### src/rtl/hms_clock_gen2.sv
// hms_clock_gen2: hour/minute/second timekeeper with a prescaler, 12h/24h display,
// optional packed-BCD I/O, validated synchronous load and a minute-resolution alarm.
module hms_clock_gen2 #(
  parameter int CLK_DIV = 1,
  parameter bit OUT_BCD = 1'b0
) (
  input  logic       clk,
  input  logic       reset,
  input  logic       ena,
  input  logic       mode24,
  input  logic       load,
  input  logic [7:0] load_hour,
  input  logic [7:0] load_min,
  input  logic [7:0] load_sec,
  input  logic       load_pm,
  input  logic       alarm_on,
  input  logic [4:0] alarm_h24,
  input  logic [5:0] alarm_min,
  output logic [7:0] hour,
  output logic [7:0] min,
  output logic [7:0] sec,
  output logic       pm,
  output logic       tick,
  output logic       day_wrap,
  output logic       alarm,
  output logic       load_err
);

  localparam int DIV_W = (CLK_DIV > 1) ? $clog2(CLK_DIV) : 1;
  localparam logic [DIV_W-1:0] DIV_LAST = DIV_W'(CLK_DIV - 1);

  function automatic logic [7:0] bcd_to_bin(input logic [7:0] v);
    return ({4'd0, v[7:4]} * 8'd10) + {4'd0, v[3:0]};
  endfunction

  function automatic logic [7:0] bin_to_bcd(input logic [7:0] v);
    logic [3:0] tens;
    logic [3:0] ones;
    tens = 4'(v / 8'd10);
    ones = 4'(v % 8'd10);
    return {tens, ones};
  endfunction

  function automatic logic nibbles_ok(input logic [7:0] v);
    return (v[7:4] <= 4'd9) && (v[3:0] <= 4'd9);
  endfunction

  logic [DIV_W-1:0] r_div;
  logic [4:0]       r_h24;
  logic [5:0]       r_m;
  logic [5:0]       r_s;
  logic             r_tick;
  logic             r_day_wrap;
  logic             r_alarm;
  logic             r_load_err;

  // Load decode: everything is validated in binary after optional BCD conversion.
  logic [7:0] w_ld_h;
  logic [7:0] w_ld_m;
  logic [7:0] w_ld_s;
  logic       w_bcd_ok;
  logic       w_h_ok;
  logic       w_ld_ok;
  logic [4:0] w_ld_h24;

  assign w_ld_h   = OUT_BCD ? bcd_to_bin(load_hour) : load_hour;
  assign w_ld_m   = OUT_BCD ? bcd_to_bin(load_min)  : load_min;
  assign w_ld_s   = OUT_BCD ? bcd_to_bin(load_sec)  : load_sec;
  assign w_bcd_ok = !OUT_BCD ||
                    (nibbles_ok(load_hour) && nibbles_ok(load_min) && nibbles_ok(load_sec));
  assign w_h_ok   = mode24 ? (w_ld_h <= 8'd23) : ((w_ld_h >= 8'd1) && (w_ld_h <= 8'd12));
  assign w_ld_ok  = w_bcd_ok && w_h_ok && (w_ld_m <= 8'd59) && (w_ld_s <= 8'd59);

  always_comb begin
    // NOTE: every always_comb output gets a default first so no path can infer a latch.
    w_ld_h24 = w_ld_h[4:0];
    if (!mode24) begin
      if (w_ld_h == 8'd12) w_ld_h24 = load_pm ? 5'd12 : 5'd0;
      else                 w_ld_h24 = w_ld_h[4:0] + (load_pm ? 5'd12 : 5'd0);
    end
  end

  logic       w_div_last;
  logic       w_s_wrap;
  logic       w_m_wrap;
  logic       w_h_wrap;
  logic       w_day_wrap;
  logic       w_alarm_hit;
  logic [4:0] w_h_nxt;
  logic [5:0] w_m_nxt;
  logic [5:0] w_s_nxt;

  assign w_div_last = (r_div == DIV_LAST);
  assign w_s_wrap   = (r_s == 6'd59);
  assign w_m_wrap   = (r_m == 6'd59);
  assign w_h_wrap   = (r_h24 == 5'd23);
  assign w_day_wrap = w_s_wrap && w_m_wrap && w_h_wrap;

  always_comb begin
    w_s_nxt = r_s + 6'd1;
    w_m_nxt = r_m;
    w_h_nxt = r_h24;
    if (w_s_wrap) begin
      w_s_nxt = 6'd0;
      w_m_nxt = r_m + 6'd1;
      if (w_m_wrap) begin
        w_m_nxt = 6'd0;
        w_h_nxt = w_h_wrap ? 5'd0 : r_h24 + 5'd1;
      end
    end
  end

  assign w_alarm_hit = alarm_on && (w_s_nxt == 6'd0) &&
                       (w_m_nxt == alarm_min) && (w_h_nxt == alarm_h24);

  // A load, valid or not, preempts any second advance on the same edge.
  always_ff @(posedge clk or posedge reset) begin
    if (reset) begin
      r_div      <= '0;
      r_h24      <= 5'd0;
      r_m        <= 6'd0;
      r_s        <= 6'd0;
      r_tick     <= 1'b0;
      r_day_wrap <= 1'b0;
      r_alarm    <= 1'b0;
      r_load_err <= 1'b0;
    end else begin
      // NOTE: non-blocking assignments so every register samples pre-edge values.
      r_tick     <= 1'b0;
      r_day_wrap <= 1'b0;
      r_alarm    <= 1'b0;
      r_load_err <= 1'b0;
      if (load) begin
        if (w_ld_ok) begin
          r_h24 <= w_ld_h24;
          r_m   <= w_ld_m[5:0];
          r_s   <= w_ld_s[5:0];
          r_div <= '0;
        end else begin
          r_load_err <= 1'b1;
        end
      end else if (ena) begin
        if (w_div_last) begin
          r_div      <= '0;
          r_h24      <= w_h_nxt;
          r_m        <= w_m_nxt;
          r_s        <= w_s_nxt;
          r_tick     <= 1'b1;
          r_day_wrap <= w_day_wrap;
          r_alarm    <= w_alarm_hit;
        end else begin
          r_div <= r_div + 1'b1;
        end
      end
    end
  end

  logic [4:0] w_h_mod;
  logic [4:0] w_h12;
  logic [7:0] w_hour_bin;
  logic [7:0] w_min_bin;
  logic [7:0] w_sec_bin;

  assign w_h_mod    = (r_h24 >= 5'd12) ? (r_h24 - 5'd12) : r_h24;
  assign w_h12      = (w_h_mod == 5'd0) ? 5'd12 : w_h_mod;
  assign w_hour_bin = mode24 ? {3'd0, r_h24} : {3'd0, w_h12};
  assign w_min_bin  = {2'd0, r_m};
  assign w_sec_bin  = {2'd0, r_s};

  assign hour     = OUT_BCD ? bin_to_bcd(w_hour_bin) : w_hour_bin;
  assign min      = OUT_BCD ? bin_to_bcd(w_min_bin)  : w_min_bin;
  assign sec      = OUT_BCD ? bin_to_bcd(w_sec_bin)  : w_sec_bin;
  assign pm       = !mode24 && (r_h24 >= 5'd12);
  assign tick     = r_tick;
  assign day_wrap = r_day_wrap;
  assign alarm    = r_alarm;
  assign load_err = r_load_err;

endmodule

### config.mk
export PLATFORM = ihp-sg13g2
export DESIGN_NAME = hms_clock_gen2
export DESIGN_NICKNAME = d
export VERILOG_FILES = /design/src/rtl/hms_clock_gen2.sv
export SDC_FILE = /design/constraint.sdc
export NUM_CORES = 1
export LEC_CHECK = 0
export BUFFER_PORTS_ARGS = -buffer_cell sg13g2_buf_2
export CAP_MARGIN = 10
export CORE_AREA = 18 18 135 103
export DETAILED_ROUTE_END_ITERATION = 6
export DIE_AREA = 0 0 153 121
export PLACE_DENSITY = 0.55
export REMOVE_ABC_BUFFERS = 1
export SLEW_MARGIN = 20
export SYNTH_ARGS = -nofsm -noshare
export SYNTH_HDL_FRONTEND = slang
export SYNTH_SLANG_ARGS = --single-unit
export TNS_END_PERCENT = 5
### constraint.sdc
create_clock -name clk -period 1.5 [get_ports clk]
set_input_delay 0.075 -clock clk [delete_from_list [all_inputs] [get_ports clk]]
set_output_delay 0.075 -clock clk [all_outputs]
set_load 0.05 [all_outputs]
## Yosys cells after proc, flatten, opt, wreduce, memory -nomap -nowiden

Cells that the tools add are included.

| cells by class | value |
|---|---|
| add/sub/neg operators | 6 |
| multipliers | 0 |
| div/mod/pow operators | 0 |
| order comparisons | 6 |
| equality and inequality tests | 8 |
| shift operators | 0 |
| muxes and demuxes | 40 |
| bitwise operators | 0 |
| reductions and logical operators | 15 |

Operators by type and width:

| kind | count |
|---|---|
| 6-bit 2-to-1 mux | 11 |
| 5-bit 2-to-1 mux | 12 |
| 8-bit by 6-bit less-or-equal comparator with 1-bit output (second input constant) | 2 |
| 1-bit 2-to-1 mux | 16 |
| 6-bit by 1-bit adder with 6-bit output (second input constant) | 2 |
| 6-bit equality test (second input constant) | 2 |
| 1-bit logical AND | 9 |
| 8-bit by 4-bit equality test with 1-bit output (second input constant) | 1 |
| 8-bit by 1-bit >= comparator with 1-bit output (second input constant) | 1 |
| 8-bit by 4-bit less-or-equal comparator with 1-bit output (second input constant) | 1 |
| 8-bit by 5-bit less-or-equal comparator with 1-bit output (second input constant) | 1 |
| 6-bit equality test | 1 |
| 6-bit logical NOT | 1 |
| 5-bit by 1-bit adder with 5-bit output (second input constant) | 1 |
| 5-bit by 4-bit adder with 5-bit output | 1 |
| 5-bit equality test | 1 |
| 5-bit equality test (second input constant) | 1 |
| 5-bit by 4-bit >= comparator with 1-bit output (second input constant) | 1 |
| 5-bit logical NOT | 1 |
| 5-bit by 4-bit subtractor with 5-bit output (second input constant) | 1 |
| 4-bit 2-to-1 mux | 1 |
| 3-bit AND reduction | 1 |
| 2-bit by 1-bit inequality test with 1-bit output (second input constant) | 1 |
| 2-bit inequality test (second input constant) | 1 |
| other kinds (4) | 4 |

| storage, ports and cells | value |
|---|---|
| register bits | 22 |
| latch bits | 0 |
| bits in writable memories | 0 |
| bits in read-only memories | 0 |
| input bits | 42 |
| output and inout bits | 29 |
| logic and storage cells | 83 |
| memories | 0 |

## Depth between registers and ports, before layout

Gate-level depths: netlist (run 1).

| logic depth | value |
|---|---|
| depth after elaboration | 9 |
| gate-level depth with buffers | 8 |
| gate-level depth less buffers | 7 |

## Least setup slack after synthesis (run 1)

Ideal clock, no wire load.

| timing | value |
|---|---|
| path type | reg-to-reg |
| start point | reg r_s[3] |
| end point | reg r_alarm (netlist: alarm) |
| library setup time | 0.139 ns |
| arrival | 1.338 ns |
| data required time | 1.361 ns |
| path slack | 0.022 ns |
| stages on the path, launching flop included | 8 |
| path buffers | 1 |
| clock period less this slack | 1.478 ns |
| cells stage by stage | dfrbpq_1 > nand4_1 > buf_4 > or4_2 > a22oi_1 > xor2_1 > nand4_1 > nor4_1 |

| on the way | value |
|---|---|
| longest elaborated chain between the ends | 9 |
| elaborated cells on any way between the ends | 14 |
| classes of those cells | add/sub: 1; eq/ne: 3; mux: 6; reduce/logical: 4 |

Ends and longest elaborated chain:

| element | RTL line | source |
|---|---|---|
| start, declared | 51 | `logic [5:0] r_s;` |
| start signal, assigned | 137 | `r_s <= w_ld_s[5:0];` |
| start signal, assigned | 147 | `r_s <= w_s_nxt;` |
| 6-bit by 1-bit adder with 6-bit output or 6-bit equality test (tied branches) | 100, 94 |  |
| 6-bit 2-to-1 mux | 103 | `if (w_s_wrap) begin` |
| 6-bit logical NOT | 113 | `assign w_alarm_hit = alarm_on && (w_s_nxt == 6'd0) &&` |
| 1-bit logical AND (2 in series) | 113 |  |
| 1-bit logical AND * | 114 | `(w_m_nxt == alarm_min) && (w_h_nxt == alarm_h24);` |
| 1-bit 2-to-1 mux * | 143 | `if (w_div_last) begin` |
| 1-bit 2-to-1 mux * | 142 | `end else if (ena) begin` |
| 1-bit 2-to-1 mux * | 133 | `if (load) begin` |
| end signal, assigned | 150 | `r_alarm <= w_alarm_hit;` |
| end, declared | 54 | `logic r_alarm;` |

Every way passes the cells marked *; elsewhere a longest branch is shown, timed or not.
A chain may end at the register's enable or synchronous reset.

## Worst setup path in the final report (run 1)

| timing | value |
|---|---|
| start point | reg r_m[4] |
| end point | reg r_alarm (netlist: alarm) |

| on the way | value |
|---|---|
| longest elaborated chain between the ends | 9 |
| elaborated cells on any way between the ends | 13 |
| classes of those cells | add/sub: 1; eq/ne: 3; mux: 7; reduce/logical: 2 |

Ends and longest elaborated chain:

| element | RTL line | source |
|---|---|---|
| start, declared | 50 | `logic [5:0] r_m;` |
| start signal, assigned | 136 | `r_m <= w_ld_m[5:0];` |
| start signal, assigned | 146 | `r_m <= w_m_nxt;` |
| 6-bit by 1-bit adder with 6-bit output or 6-bit equality test (tied branches) | 105, 95 |  |
| 6-bit 2-to-1 mux | 106 | `if (w_m_wrap) begin` |
| 6-bit 2-to-1 mux | 103 |  |
| 6-bit equality test | 114 |  |
| 1-bit logical AND | 113 |  |
| 1-bit logical AND * | 114 |  |
| 1-bit 2-to-1 mux * | 143 |  |
| 1-bit 2-to-1 mux * | 142 |  |
| 1-bit 2-to-1 mux * | 133 |  |

Marked as above.

==> reports/results.ini, run 1 <==
[hold_path]
hold_end = r_m[2]$_DFFE_PP0P_
holdCritStartpoint = load_min[2]
hold_depth = 3
min_path_type = in -> reg

[synth]
synth_comb_area_leader = simple AND/OR/NAND/NOR gates
yosys.area.top_type = dfrbpq_1
synth_xor_xnor_area_share_pct = 5.79
avgSynthCellArea_um2 = 12.9
synth_area_um2 = 3260
synth-seq-cells = 21
yosysUniqueCellTypes = 33
ys_warn_count = 1
yosys.area_share.simple_pct = 29.7
ys_seq_area_share_pct = 31.6
synthCells = 253
synth_mux_area_share_pct = 1.67
synthTopCellsByArea = dfrbpq_1 (32%), o21ai_1 (8.3%), a21oi_1 (5.3%)
synth_top_area_share_pct = 31.6
synth_ff_type = dfrbpq_1
synth_compound_area_share_pct = 21.9

[floorplan]
die_area_um2 = 18500
core_area_um2 = 9700
start_util_pct = 33.6
rows = 22
die_w_um = 153
die_h_um = 121
num_io_pins = 71
nWellTaps = 0

[grt]
grt_max_degree = 9
use_metal4_pct = 0
antenna_found_initial = 0
grt_pass1_wl_mm = 13.4
grt_util_all_layers_pct = 6.50
metal3_usage_pct = 11.8
grt_use_metal2_pct = 14.6
grt.busiest_layer = Metal2
grt_pass1_vias = 2100
globalRouteOverflowTotal = 0

[place]
place_area_um2 = 3900
hpwl_mm = 7.15
io_buffers = 63
place.gp.congestion = 0.542
dp_cells = 330

[sta]
period_needed_ns = 1.33
period_share_pct = 88.9
fmax_ghz = 0.750
skew_ns = 0.00371
slew_headroom_pct = 86.2
rsz0062_at_grt = false
hold_violations = 0
drv_fanout = 0
drv_slew = 0
tightest_slew_ns = 0.346
holdWs_ns = 0.0615
finalSetupViolCount = 0

[worst_setup_path]
startpoint = r_m[4]$_DFFE_PP0P_
critPathRequiredTime_ns = 1.56
r2r_start = r_m[4]$_DFFE_PP0P_
path_cells = nand3_1 -> nor4_2 -> and2_2 -> xnor2_1 -> nand4_1 -> nor4_1
rr_worst_depth = 6
worstPathArrival_ns = 1.39
r2r-end = alarm$_DFF_PP0_
timing.setup.critical_path_class = reg -> reg
crit_path_start_kind = flop
slowest_delay_ns = 0.27
cp-end-kind = flop
cpMaxStageDelayCell = dfrbpq_1
cp_max_fo = 8
r2r_slack_ns = 0.17

[clock_network]
clockBufferDepth = 2
clock_sinks = 21
cts_tree = done
clk_pin_slew_ns = 0.05
root_buffer = buf_4
clk_latency_ns = 0.20
cts_buffers = 5
cts-htree-levels = 2

[route]
avgRoutedWirePerCell_um = 25.2
routed_wl_mm = 8.55
drt.antenna.violating_nets = 0
drtIter0Drc = 133
first_pass_iters = 4
vias = 1972
avgViaCountPerCell = 5.80
drc = 0

[layout]
design_area_um2 = 4030
layout-drive-gt1-share_pct = 23.2
area_growth_pct = 23.7
antenna-diode-count = 0
nets = 381
nFillCells = 677
final_util_pct = 41.6
final_common_cell = buf_2
final_cell_mix = buf_2 (64), o21ai_1 (30), buf_1 (29), nor2_1 (23), inv_1 (21)
instances_no_fill = 340

[pwr]
leakagePower_nw = 360
power_density_nw_per_um2 = 448
ir_drop_v = 0.00489

[job]
maxCapViolations = 0

[status]
status = finished clean

[cell type report]
| cell class | count | area (um2) | share of cell area [%] |
|---|---|---|---|
| Clock buffer | 5 | 72.6 | 1.80 |
| Clock inverter | 3 | 16.3 | 0.405 |
| Inverter | 18 | 98.0 | 2.43 |
| Multi-Input combinational cell | 191 | 1940 | 48.2 |
| Sequential cell | 21 | 1030 | 25.6 |
| Tie cell | 7 | 50.8 | 1.26 |
| Timing Repair Buffer | 95 | 820 | 20.3 |
[repair_timing]
| item | 4_1_cts | 5_1_grt |
|---|---|---|
| setup buffers | 0 | 2 |
| setup endpoints to repair | 0 | 3 |
| hold buffers | 0 | 0 |
| gates resized for setup | 0 | 6 |
[registers in the layout, summed over array words and instances, names as in the netlist]
name,count
load_err,1
r_s,6
r_h24,5
alarm,1
r_m,6
tick,1
day_wrap,1
[critical path, delay by kind of cell (launching register included)]
kind,cells,cell delay (ns)
XOR/XNOR,1,0.10
flip-flops,1,0.27
AND/OR/NAND/NOR,5,0.82
[cells in the mapped netlist, drive strengths merged, types with 8 or more instances]
library cell	instances
nor4	8
nand2	14
nor2	23
nand2b	8
nand3	8
buf	22
a21oi	20
o21ai	30
nand4	9
inv	18
nor3	8
dfrbpq	21
[power breakdown]
part,internal [mW],switching [mW]
logic,0.223,0.418
clock network,0.129,0.136
registers,0.843,0.0560
[worst max-delay path by stage]
stage | end | cells past startpoint
after CTS | alarm$_DFF_PP0_ | 7
after global placement | alarm$_DFF_PP0_ | 7
final | alarm$_DFF_PP0_ | 6
after floorplan | alarm$_DFF_PP0_ | 6
after global routing | alarm$_DFF_PP0_ | 7
after detailed placement | alarm$_DFF_PP0_ | 7
[cell families after synthesis]
family,Yosys count
other,1
XOR/XNOR,13
multiplexers,3
flip-flops,21
AO/OA/AOI/OAI,70
buffers and inverters,40
AND/OR/NAND/NOR,105
[routing by layer]
metal / up-vias / wire length, um
Metal5: - / 0
Metal4: 0 / 87
Metal3: 24 / 4540
Metal2: 882 / 3930
Metal1: 1066 / -
[through the flow]
stage / total power, mW / TNS, ns / setup slack, ns
6_report: 1.80 / 0 / 0.166
2_1_floorplan: 1.30 / -0.581 / -0.216
3_5_place_dp: 1.53 / 0 / 0.0552
5_1_grt: 1.91 / 0 / 0.0106
3_3_place_gp: 1.53 / 0 / 0.113
4_1_cts: 1.80 / 0 / 0.0414
No activity file was read; power rests on OpenSTA's default activity.
==> run 2: changes to the inputs <==
Clock period 1.5 ns to 1.45 ns, I/O delays scaled along.
==> reports/results.ini, run 2 (synthesized netlist as in run 1, its figures left out) <==
[worst_setup_path]
path_cells = nand4_1 -> buf_4 -> or4_2 -> a22oi_1 -> xor2_1 -> nand4_1 -> nor4_2
cpMaxStageDelayCell = or4_2
critPathRequiredTime_ns = 1.51  ; -0.05 ns
crit_path_frequent_cell = nand4_1
crit_path_start_kind = flop
path_buf_inv = 1  ; +1
critPathTopFamily = simple AND/OR/NAND/NOR gates
cp-end-kind = flop
worstPathArrival_ns = 1.40  ; about the same
timing.setup.critical_path_class = reg -> reg
cp_max_fo = 8  ; unchanged
slowest_delay_ns = 0.23  ; -0.04 ns

[grt]
grt_util_all_layers_pct = 6.36  ; -0.14 points
grt_pass1_wl_mm = 13.5  ; +0.33%
grt_max_degree = 9  ; unchanged
grt_pass1_vias = 2131  ; +1.5%
antenna_found_initial = 0  ; unchanged
globalRouteOverflowTotal = 0  ; unchanged

[route]
routed_wl_mm = 8.67  ; +1.4%
drt-metal2-wl_mm = 4.01  ; +2.2%
dr_wl_metal4_um = 118  ; +36%
vias = 2039  ; +3.4%
drt.antenna.violating_nets = 0  ; unchanged
first_pass_iters = 5  ; +1
avgRoutedWirePerCell_um = 24.9  ; -0.93%
drtIter0Drc = 123  ; -7.5%
drc = 0  ; unchanged
metal3_length_mm = 4.54  ; about the same
avgViaCountPerCell = 5.86  ; +1.0%

[pwr]
power_density_nw_per_um2 = 459  ; +2.5%
ir_drop_v = 0.00517  ; +5.7%
leakagePower_nw = 360  ; -0.12%
p_total_mw = 1.88  ; +4.4%

[sta]
finalSetupViolCount = 0  ; unchanged
slew_headroom_pct = 90.3  ; +4.1 points
period_needed_ns = 1.35  ; +0.0145 ns
rsz0062_at_grt = true
drv_fanout = 0  ; unchanged
hold_violations = 0  ; unchanged
worst_slack_ns = 0.101  ; -0.0645 ns
skew_ns = 0.00238  ; -0.00132 ns
drv_slew = 0  ; unchanged
tns_ns = 0  ; unchanged
fmax_ghz = 0.742  ; -1.1%
tightest_slew_ns = 0.243  ; -0.102 ns
period_share_pct = 93.0  ; +4.1 points

[layout]
final_cell_mix = buf_2 (65), buf_1 (36), o21ai_1 (30), nor2_1 (23), inv_1 (21)
antenna-diode-count = 0  ; unchanged
layout-drive-gt1-share_pct = 23.9  ; +0.62 points
area_growth_pct = 25.9
nets = 389  ; +2.1%
final_common_cell = buf_2
instances_no_fill = 348  ; +2.4%
nFillCells = 661  ; -2.4%
top_regs = r_m x6, r_s x6, r_h24 x5

[floorplan]
nWellTaps = 0  ; unchanged
die_w_um = 153  ; unchanged
core_area_um2 = 9700  ; unchanged
num_io_pins = 71  ; unchanged
rows = 22  ; unchanged
start_util_pct = 33.6  ; unchanged
die_h_um = 121  ; unchanged
die_area_um2 = 18500  ; unchanged

[clock_network]
clk_latency_ns = 0.19  ; about the same
clock_sinks = 21  ; unchanged
clockBufferDepth = 2  ; unchanged
cts-htree-levels = 2  ; unchanged
clk_pin_slew_ns = 0.04  ; about the same
cts_tree = done
cts_buffers = 5  ; unchanged
root_buffer = buf_4

[place]
pre_cts_slack_ns = 0.0399  ; -0.0153 ns
dp_cells = 335  ; +1.5%
io_buffers = 63  ; unchanged
hpwl_mm = 7.23  ; +1.1%
place.gp.congestion = 0.547  ; +0.96%

[hold_path]
min_path_type = in -> reg

[status]
status = finished clean

[job]
maxCapViolations = 0  ; unchanged

## run 2: cell count changes in the layout (fill, tap and decap cells not counted)
| cell | change |
|---|---|
| dfrbpq_2 | +2 |
| nor4_2 | +1 |
| buf_1 | +7 |
| nor4_1 | -1 |
| buf_2 | +1 |
| dfrbpq_1 | -2 |
## run 2: final cells by class
class,instances,area (um2),area share [%]
multi-input cells,191,1950,47.6
flip-flops and latches,21,1030,25.2
repair buffers,103,880,21.4
inverters,18,98.0,2.39
clock buffers,5,72.6,1.77
tie cells,7,50.8,1.24
clock inverters,3,16.3,0.398
## run 2: timing repair
action | in CTS | in global routing
endpoints found under the hold margin | 0 | 0
setup buffers | 0 | 5
gates resized for setup | 0 | 8
hold buffers | 0 | 0
setup endpoints to repair | 0 | 3
## run 2: worst paths after layout
check,from,to,slack [ns],depth (start not counted)
worst max-delay path,r_s[0]$_DFFE_PP0P_,alarm$_DFF_PP0_,0.10,7
worst min-delay path,load_min[2],r_m[2]$_DFFE_PP0P_,0.07,3
worst max register to register,r_s[0]$_DFFE_PP0P_,alarm$_DFF_PP0_,0.10,7
worst min register to register,r_m[1]$_DFFE_PP0P_,r_m[1]$_DFFE_PP0P_,0.32,2
max in group asynchronous,reset,r_s[4]$_DFFE_PP0P_,0.92,3
min in group asynchronous,reset,r_s[5]$_DFFE_PP0P_,0.22,2
## run 2: layer usage
| metal | vias up | part of all wire (%) | GRT usage [%] |
|---|---|---|---|
| Metal4 | 0 | 1.4 | 0 |
| Metal1 | 1080 | - | - |
| Metal2 | 924 | 46 | 14.0 |
| Metal3 | 35 | 52 | 11.7 |
| Metal5 | - | 0 | 0 |
## run 2: metrics by stage
step	cell area [um2]	utilization, %	hold WS, ns
3_3_place_gp	3940	40.6	0.267
6_report	4110	42.3	0.0667
5_1_grt	4110	42.3	0.0632
3_5_place_dp	3940	40.6	0.267
4_1_cts	4030	41.5	0.0647
2_1_floorplan	3100	-	0.179
## run 2: power breakdown
group,internal [mW],switching [mW],total [mW]
logic,0.242,0.440,0.682
clock network,0.133,0.137,0.271
registers,0.873,0.0578,0.931
## run 2: worst reg2reg max path, delay by kind of cell, from the launching register on
family	cells	stage delay, ns
compound gates	1	0.12
xor+xnor	1	0.13
buf+inv	1	0.12
flops	1	0.19
simple gates	4	0.65
==> run 3: changes to the inputs <==
Settings changed: CORE_AREA 18 18 135 103 to 18 18 114 89, DIE_AREA 0 0 153 121 to 0 0 132 107, PLACE_DENSITY 0.55 to 0.78.
==> reports/results.ini, run 3 (synthesized netlist as in run 1, its figures left out) <==
[route]
dr_wl_metal4_um = 250  ; +110%
drtIter0Drc = 175  ; +42%
drt-metal2-wl_mm = 3.99  ; -0.62%
vias = 2018  ; -1.0%
metal3_length_mm = 3.89  ; -14%
drt.antenna.violating_nets = 0  ; unchanged
avgRoutedWirePerCell_um = 23.8  ; -4.6%
avgViaCountPerCell = 5.90  ; +0.71%
first_pass_iters = 4  ; -1
drc = 0  ; unchanged
routed_wl_mm = 8.13  ; -6.3%

[floorplan]
die_w_um = 132  ; -14%
start_util_pct = 50.2  ; +17 points
die_h_um = 107  ; -12%
rows = 18  ; -18%
die_area_um2 = 14100  ; -24%
core_area_um2 = 6500  ; -33%
nWellTaps = 0  ; unchanged
num_io_pins = 71  ; unchanged

[grt]
antenna_found_initial = 0  ; unchanged
grt_pass1_wl_mm = 12.8  ; -4.8%
grt_max_degree = 9  ; unchanged
grt_pass1_vias = 2058  ; -3.4%
grt_util_all_layers_pct = 8.06  ; +1.7 points
globalRouteOverflowTotal = 0  ; unchanged

[worst_setup_path]
cp-end-kind = flop
slowest_delay_ns = 0.24  ; about the same
crit_path_frequent_cell = nand4_1
cp_max_fo = 7  ; -1
critPathRequiredTime_ns = 1.50  ; about the same
rr_worst_depth = 7  ; unchanged
crit_path_start_kind = flop
r2r_start = r_s[3]$_DFFE_PP0P_
timing.setup.critical_path_class = reg -> reg
startpoint = r_s[3]$_DFFE_PP0P_
cpMaxStageDelayCell = or3_2
r2r-end = alarm$_DFF_PP0_
path_cells = nand4_1 -> buf_2 -> or3_2 -> mux2_1 -> xnor2_1 -> nand4_1 -> nor4_2
worstPathArrival_ns = 1.47  ; +0.07 ns
r2r_slack_ns = 0.04  ; -0.06 ns

[sta]
worst_slack_ns = 0.0367  ; -0.0648 ns
tns_ns = 0  ; unchanged
tightest_slew_ns = 0.312  ; +0.0683 ns
period_needed_ns = 1.41  ; +0.0648 ns
skew_ns = 0.00281  ; +0.000427 ns
drv_slew = 0  ; unchanged
rsz0062_at_grt = true
drv_fanout = 0  ; unchanged
holdWs_ns = 0.0682  ; +0.00148 ns
slew_headroom_pct = 87.6  ; -2.7 points
finalSetupViolCount = 0  ; unchanged
hold_violations = 0  ; unchanged
period_share_pct = 97.5  ; +4.5 points
fmax_ghz = 0.708  ; -4.6%

[pwr]
p_total_mw = 1.87  ; -0.69%
power_density_nw_per_um2 = 461  ; +0.46%
leakagePower_nw = 169  ; -53%
ir_drop_v = 0.00412  ; -20%

[clock_network]
cts-htree-levels = 2  ; unchanged
clockBufferDepth = 2  ; unchanged
cts_tree = done
postCtsSetupBuffers = 0  ; unchanged
clk_pin_slew_ns = 0.05  ; about the same
root_buffer = buf_4
cts_buffers = 5  ; unchanged
clk_latency_ns = 0.19  ; about the same
clock_sinks = 21  ; unchanged

[job]
maxCapViolations = 0  ; unchanged

[layout]
top_regs = r_m x6, r_s x6, r_h24 x5
final_util_pct = 62.5  ; +20 points
antenna-diode-count = 0  ; unchanged
area_growth_pct = 24.5
instances_no_fill = 342  ; -1.7%
layout-drive-gt1-share_pct = 23.7  ; -0.17 points
nets = 383  ; -1.5%
final_cell_mix = buf_2 (67), o21ai_1 (30), buf_1 (29), nor2_1 (23)
final_common_cell = buf_2
design_area_um2 = 4060  ; -1.1%

[hold_path]
min_path_type = in -> reg
hold_end = r_m[5]$_DFFE_PP0P_
holdCritStartpoint = load_min[5]
hold_depth = 3  ; unchanged

[place]
pre_cts_slack_ns = 0.0430  ; +0.00317 ns
place.gp.congestion = 0.560  ; +2.5%
place_area_um2 = 3940  ; about the same
hpwl_mm = 6.68  ; -7.6%
dp_cells = 334  ; -0.30%
io_buffers = 63  ; unchanged

[status]
status = finished clean

run 3: per-layer routing:
layer,track usage (%),vias to the layer above,part of all wire (%)
Metal1,-,1068,-
Metal2,19.8,889,49
Metal3,13.4,61,48
Metal4,0,0,3.1
Metal5,0,-,0
run 3: critical path, delay by kind of cell (launching register included):
kind | cells | cell delay [ns]
xor+xnor | 1 | 0.10
buf+inv | 1 | 0.14
flops | 1 | 0.20
mux | 1 | 0.16
simple gates | 4 | 0.67
run 3: timing repair:
action	in CTS	in global routing
resized for setup	0	3
hold buffers	0	0
endpoints found under the setup margin	0	2
run 3: cell type report:
type | count | area, um2
multi-input combinational | 191 | 1960
inverter | 18 | 98.0
clock buffer | 5 | 72.6
timing repair buffer | 97 | 833
clock inverter | 3 | 16.3
fill | 371 | 2440
sequential | 21 | 1030
tie | 7 | 50.8
run 3: worst max path at each step:
stage	to	cells after the start	slack, ns
2_1_floorplan	alarm$_DFF_PP0_	6	-0.27
3_3_place_gp	alarm$_DFF_PP0_	7	0.13
3_5_place_dp	alarm$_DFF_PP0_	7	0.04
4_1_cts	alarm$_DFF_PP0_	7	0.01
5_1_grt	alarm$_DFF_PP0_	7	-0.02
6_report	alarm$_DFF_PP0_	7	0.04
run 3: power breakdown:
group          switching [mW]  internal [mW]
Combinational           0.442          0.229
Clock                   0.138          0.133
Sequential             0.0574          0.871
